==> src/rtl/alu_pkg.sv <==
// Shared definitions for the ALU output stage: flag bit positions and FIFO fill states.
package alu_pkg;

    localparam int FLAG_W = 4;
    localparam int FLAG_N = 3;
    localparam int FLAG_Z = 2;
    localparam int FLAG_C = 1;
    localparam int FLAG_V = 0;

    typedef enum logic [1:0] {
        FILL_EMPTY = 2'd0,
        FILL_ONE   = 2'd1,
        FILL_FULL  = 2'd2
    } fillState_e;

endpackage

==> src/rtl/alu_flag_calc.sv <==
// Combinational flag derivation from the ripple-carry adder outputs: {N,Z,C,V}.
module alu_flag_calc
    import alu_pkg::*;
#(
    parameter int WIDTH = 4
) (
    input  logic [WIDTH-1:0]  sum_i,
    input  logic              cout_i,
    input  logic              cmsb_i,
    output logic [FLAG_W-1:0] flags_o
);

    // Overflow is a carry into the MSB that did not carry out, or vice versa.
    always_comb begin
        flags_o         = '0;
        flags_o[FLAG_N] = sum_i[WIDTH-1];
        flags_o[FLAG_Z] = (sum_i == '0);
        flags_o[FLAG_C] = cout_i;
        flags_o[FLAG_V] = cout_i ^ cmsb_i;
    end

endmodule

==> src/rtl/alu_flag_stage.sv <==
// Registered result+flag stage behind the 4-bit adder, a 2-entry valid/ready skid FIFO.
// Define ALU_STICKY_OVF_EN to add the sticky overflow register (ovf_sticky/ovf_clr).
module alu_flag_stage
    import alu_pkg::*;
#(
    parameter int WIDTH = 4
) (
    input  logic              clk,
    input  logic              rst_n,
    input  logic              in_valid,
    output logic              in_ready,
    input  logic [WIDTH-1:0]  in_sum,
    input  logic              in_cout,
    input  logic              in_cmsb,
    output logic              out_valid,
    input  logic              out_ready,
    output logic [WIDTH-1:0]  out_result,
    output logic [FLAG_W-1:0] out_flags,
    input  logic              ovf_clr,
    output logic              ovf_sticky
);

    fillState_e        fill_q, fill_d;
    logic [WIDTH-1:0]  headResult_q, headResult_d;
    logic [WIDTH-1:0]  tailResult_q, tailResult_d;
    logic [FLAG_W-1:0] headFlags_q, headFlags_d;
    logic [FLAG_W-1:0] tailFlags_q, tailFlags_d;
    logic [FLAG_W-1:0] newFlags;
    logic              push;
    logic              pop;

    alu_flag_calc #(.WIDTH(WIDTH)) uFlagCalc (
        .sum_i   (in_sum),
        .cout_i  (in_cout),
        .cmsb_i  (in_cmsb),
        .flags_o (newFlags)
    );

    assign in_ready   = rst_n && (fill_q != FILL_FULL);
    assign out_valid  = (fill_q != FILL_EMPTY);
    assign out_result = headResult_q;
    assign out_flags  = headFlags_q;
    assign push       = in_valid && in_ready;
    assign pop        = out_valid && out_ready;

    // The head slot drives the outputs directly; vacated slots are zeroed.
    always_comb begin
        fill_d       = fill_q;
        headResult_d = headResult_q;
        headFlags_d  = headFlags_q;
        tailResult_d = tailResult_q;
        tailFlags_d  = tailFlags_q;
        case (fill_q)
            FILL_EMPTY: begin
                if (push) begin
                    headResult_d = in_sum;
                    headFlags_d  = newFlags;
                    fill_d       = FILL_ONE;
                end
            end
            FILL_ONE: begin
                if (push && pop) begin
                    headResult_d = in_sum;
                    headFlags_d  = newFlags;
                end else if (push) begin
                    tailResult_d = in_sum;
                    tailFlags_d  = newFlags;
                    fill_d       = FILL_FULL;
                end else if (pop) begin
                    headResult_d = '0;
                    headFlags_d  = '0;
                    fill_d       = FILL_EMPTY;
                end
            end
            FILL_FULL: begin
                if (pop) begin
                    headResult_d = tailResult_q;
                    headFlags_d  = tailFlags_q;
                    tailResult_d = '0;
                    tailFlags_d  = '0;
                    fill_d       = FILL_ONE;
                end
            end
            default: begin
                fill_d       = FILL_EMPTY;
                headResult_d = '0;
                headFlags_d  = '0;
                tailResult_d = '0;
                tailFlags_d  = '0;
            end
        endcase
    end

    always_ff @(posedge clk) begin
        if (!rst_n) begin
            fill_q       <= FILL_EMPTY;
            headResult_q <= '0;
            headFlags_q  <= '0;
            tailResult_q <= '0;
            tailFlags_q  <= '0;
        end else begin
            fill_q       <= fill_d;
            headResult_q <= headResult_d;
            headFlags_q  <= headFlags_d;
            tailResult_q <= tailResult_d;
            tailFlags_q  <= tailFlags_d;
        end
    end

`ifdef ALU_STICKY_OVF_EN
    logic ovfSticky_q;

    // Setting on an overflowing pop takes priority over a coincident clear.
    always_ff @(posedge clk) begin
        if (!rst_n) begin
            ovfSticky_q <= 1'b0;
        end else if (pop && headFlags_q[FLAG_V]) begin
            ovfSticky_q <= 1'b1;
        end else if (ovf_clr) begin
            ovfSticky_q <= 1'b0;
        end
    end

    assign ovf_sticky = ovfSticky_q;
`else
    logic unusedOvfClr;

    assign unusedOvfClr = ovf_clr;
    assign ovf_sticky   = 1'b0;
`endif

endmodule
==> config.mk <==
export PLATFORM = ihp-sg13g2
export DESIGN_NAME = alu_flag_stage
export DESIGN_NICKNAME = d
export VERILOG_FILES = /design/src/rtl/alu_pkg.sv /design/src/rtl/alu_flag_calc.sv /design/src/rtl/alu_flag_stage.sv
export SDC_FILE = /design/constraint.sdc
export NUM_CORES = 1
export LEC_CHECK = 0
export BUFFER_PORTS_ARGS = -buffer_cell sg13g2_buf_1
export CAP_MARGIN = 30
export CORE_MARGIN = 20
export CORE_UTILIZATION = 30
export DETAILED_ROUTE_END_ITERATION = 16
export PLACE_DENSITY = 0.57
export SYNTH_ARGS = -nofsm -noshare
export SYNTH_HDL_FRONTEND = slang
export SYNTH_SLANG_ARGS = --single-unit
==> constraint.sdc <==
create_clock -name clk -period 1.2 [get_ports clk]
set_clock_uncertainty 0.05 [all_clocks]
set_input_delay 0.18 -clock clk [delete_from_list [all_inputs] [get_ports clk]]
set_output_delay 0.18 -clock clk [all_outputs]
set_load 0.01 [all_outputs]
==> run summary <==
status -> finished, final reports clean
Clock Latency Late Sink -> 0.19 ns
synth top area cells -> dfrbpq_1 41%, a21oi_1 8.2%, nor3_1 5.8%
DP Area -> 0.00205 mm2
largest net degree at the start of global routing -> 9
LEAKAGE -> 243 nW
global route overflow -> 0
Metal2 usage -> 0.102
Slowest cell on crit path -> dfrbpq_1
grt peak-use layer -> Metal2
GRT Total Usage -> 0.0392
r2r endpoint -> tailResult_q[3]
CTS Hold Bufs -> 0
CP Launch Type -> flip-flop
Post-DP HPWL -> 2910 um
Setup WS post-layout -> 0.144 ns
vias per inst -> 5.52
CP max stage delay -> 0.23 ns
antenna violations before repair -> 0
CP required -> 0.97 ns
cell with the most instances after synthesis -> a21oi_1
# H-tree levels -> 2
Die X-Extent -> 119 um
yosys warns -> 1
pre-CTS setup slack -> 0.0275 ns
Max Slew Vio Count -> 0
Syn Area/Cell -> 14.3 um2
crit path max fanout -> 6
RSZ-0062 raised after global routing -> no
row cnt -> 20
die area -> 0.0143 mm2
via count -> 950
WL Metal4 -> 140 um
drt first-iter violations -> 108
pin slew with the least headroom to its limit -> 0.209 ns
Mapped Area -> 0.00189 mm2
Post-synth top flop -> dfrbpq_1
post-route ant nets -> 0
CTS Buf Count -> 5
final setup TNS -> 0 ns
CP Data Arrival Time -> 0.83 ns
Root Driver -> buf_4
final instance area -> 0.00213 mm2
flops & latches, synth -> 16
DRC viols -> 0
count of inserted antenna diode cells -> 0
Hold WS -> 0.147 ns
WL Metal3 -> 1520 um
worst reg-to-reg path cell count -> 5
RD Place Congestion -> 0.481
clk buf depth -> 2
Final Cycle Share -> 0.880
vias in the first global route -> 1028
Seq/Total Area, Yosys -> 0.415
Metal3 usage -> 0.0597
core area -> 0.00599 mm2
I/O pin count -> 22
register area -> 784 um2
Metal4 Use GR -> 0.00102
Pwr per Cell Area -> 573 mW/mm2
first drt pass iteration count -> 4
global-route wire length before repair -> 6080 um
max-fanout violation count -> 0
# fillers -> 412
post-layout net count -> 185
# port buffers -> 19
P&R area growth vs syn -> 12.5%
CP Class -> reg -> out
most frequent cells after synthesis -> 17 x a21oi_1, 16 x dfrbpq_1, 13 x nand2_1, 12 x nor3_1, 10 x nand2b_1
top cell type's share of synthesized area -> 0.415
Yosys cell types -> 25
leading area contributor after synthesis -> dfrbpq_1
VDD IR max -> 0.00381 V
DR WL/cell -> 21.0 um
clock slew at the register clock pins of the worst setup and hold paths -> 0.04 ns
Max-Cap Viols -> 0
Crit path top cell by count -> buf_1
crit-path cells -> buf_1, nor2_1, inv_1, buf_1
minimum clock period -> 1.06 ns
R2R Setup Slk -> 0.15 ns
share of cells above drive strength 1 -> 0.0465
FMAX -> 947 MHz
final design utilization -> 0.355
Taps Inserted -> 0
multi-input logic area -> 864 um2
wl on Metal2 -> 1960 um
Max-slew headroom -> 0.917
TritonCTS clock tree -> built
reg2reg start -> fill_q[0]
Initial Util -> 0.316
die span in y -> 119 um
Hold Crit Depth -> 3
final hold violations -> 0
worst hold start -> in_cout
Final Setup Violations -> 0
Worst Setup End Kind -> output pin
Post-Route WL -> 3620 um
TritonCTS Sinks -> 16
Gate Count Post-Synth -> 132
Hold Path Sink -> tailFlags_q[1]
Hold Crit Class -> in -> reg
==> timing repair <==
action / 4_1_cts / 5_1_grt
hold endpoints to repair: 0 / 0
setup endpoints to repair: 0 / 3
setup buffers: 0 / 0
gates resized for setup: 0 / 1
==> critical path, delay by kind of cell (launching register included) <==
family	cells	cell delay, ns
buf+inv	3	0.29
simple gates	1	0.12
flops	1	0.23
==> area by class of cell <==
| type | count | share of cell area |
|---|---|---|
| clock buffer | 5 | 0.0341 |
| multi-input combinational | 93 | 0.406 |
| timing repair buffer | 32 | 0.110 |
| tie | 17 | 0.0580 |
| inverter | 9 | 0.0230 |
| sequential | 16 | 0.369 |
==> placed cells by master (no fill, tap or decap), types with 2 or more instances in the layout <==
master / n
a21o_1: 2
nand2b_1: 10
and2_1: 2
nand3_1: 8
nor4_1: 6
buf_4: 5
nor2_1: 3
nor3_1: 12
nand2_1: 13
o21ai_1: 8
tiehi: 16
a21oi_1: 17
inv_1: 9
nor2b_1: 2
a22oi_1: 5
dfrbpq_1: 16
buf_1: 31
==> registers in the layout, indices dropped and copies added, names as in the netlist <==
| signal | count |
|---|---|
| fill_q | 2 |
| tailResult_q | 4 |
| out_flags | 3 |
| out_result | 4 |
| tailFlags_q | 3 |
==> worst max-delay path by stage <==
stage	start	to	cells after the start
after CTS	fill_q[0]	tailResult_q[0]	5
after global placement	out_ready	tailResult_q[1]	6
after global routing	fill_q[0]	tailResult_q[3]	5
after floorplan	out_ready	tailFlags_q[0]	6
final	fill_q[1]	out_valid	4
after detailed placement	out_ready	tailResult_q[0]	6
==> logic make-up (layout without fill, tap and decap cells) <==
group                     count (synthesis)  count (layout)  synth area share
and+or+nand+nor                          59              59             0.276
AOI/OAI and AO/OA                        32              32             0.162
buffers and inverters                    21              46             0.121
DFF                                      16              16             0.415
other                                     2              17           0.00768
xor gates and xnor gates                  1               1           0.00768
muxes                                     1               1            0.0106
==> metal layers <==
metal	part of all wire	vias to the layer above
Metal5	0	-
Metal2	0.54	402
Metal1	-	525
Metal4	0.039	0
Metal3	0.42	23
==> report_power, final <==
group	switching (mW)	internal [mW]	total [mW]
combinational	0.0993	0.0620	0.161
sequential	0.0123	0.764	0.776
clock	0.129	0.153	0.282
total	0.240	0.979	1.22
==> metrics by stage <==
step,std cells,power [mW]
finish,172,1.22
global placement,167,0.943
CTS,172,1.23
detailed placement,167,0.947
floorplan,147,0.905
global route,172,1.28
(Power assumes the default switching activity.)
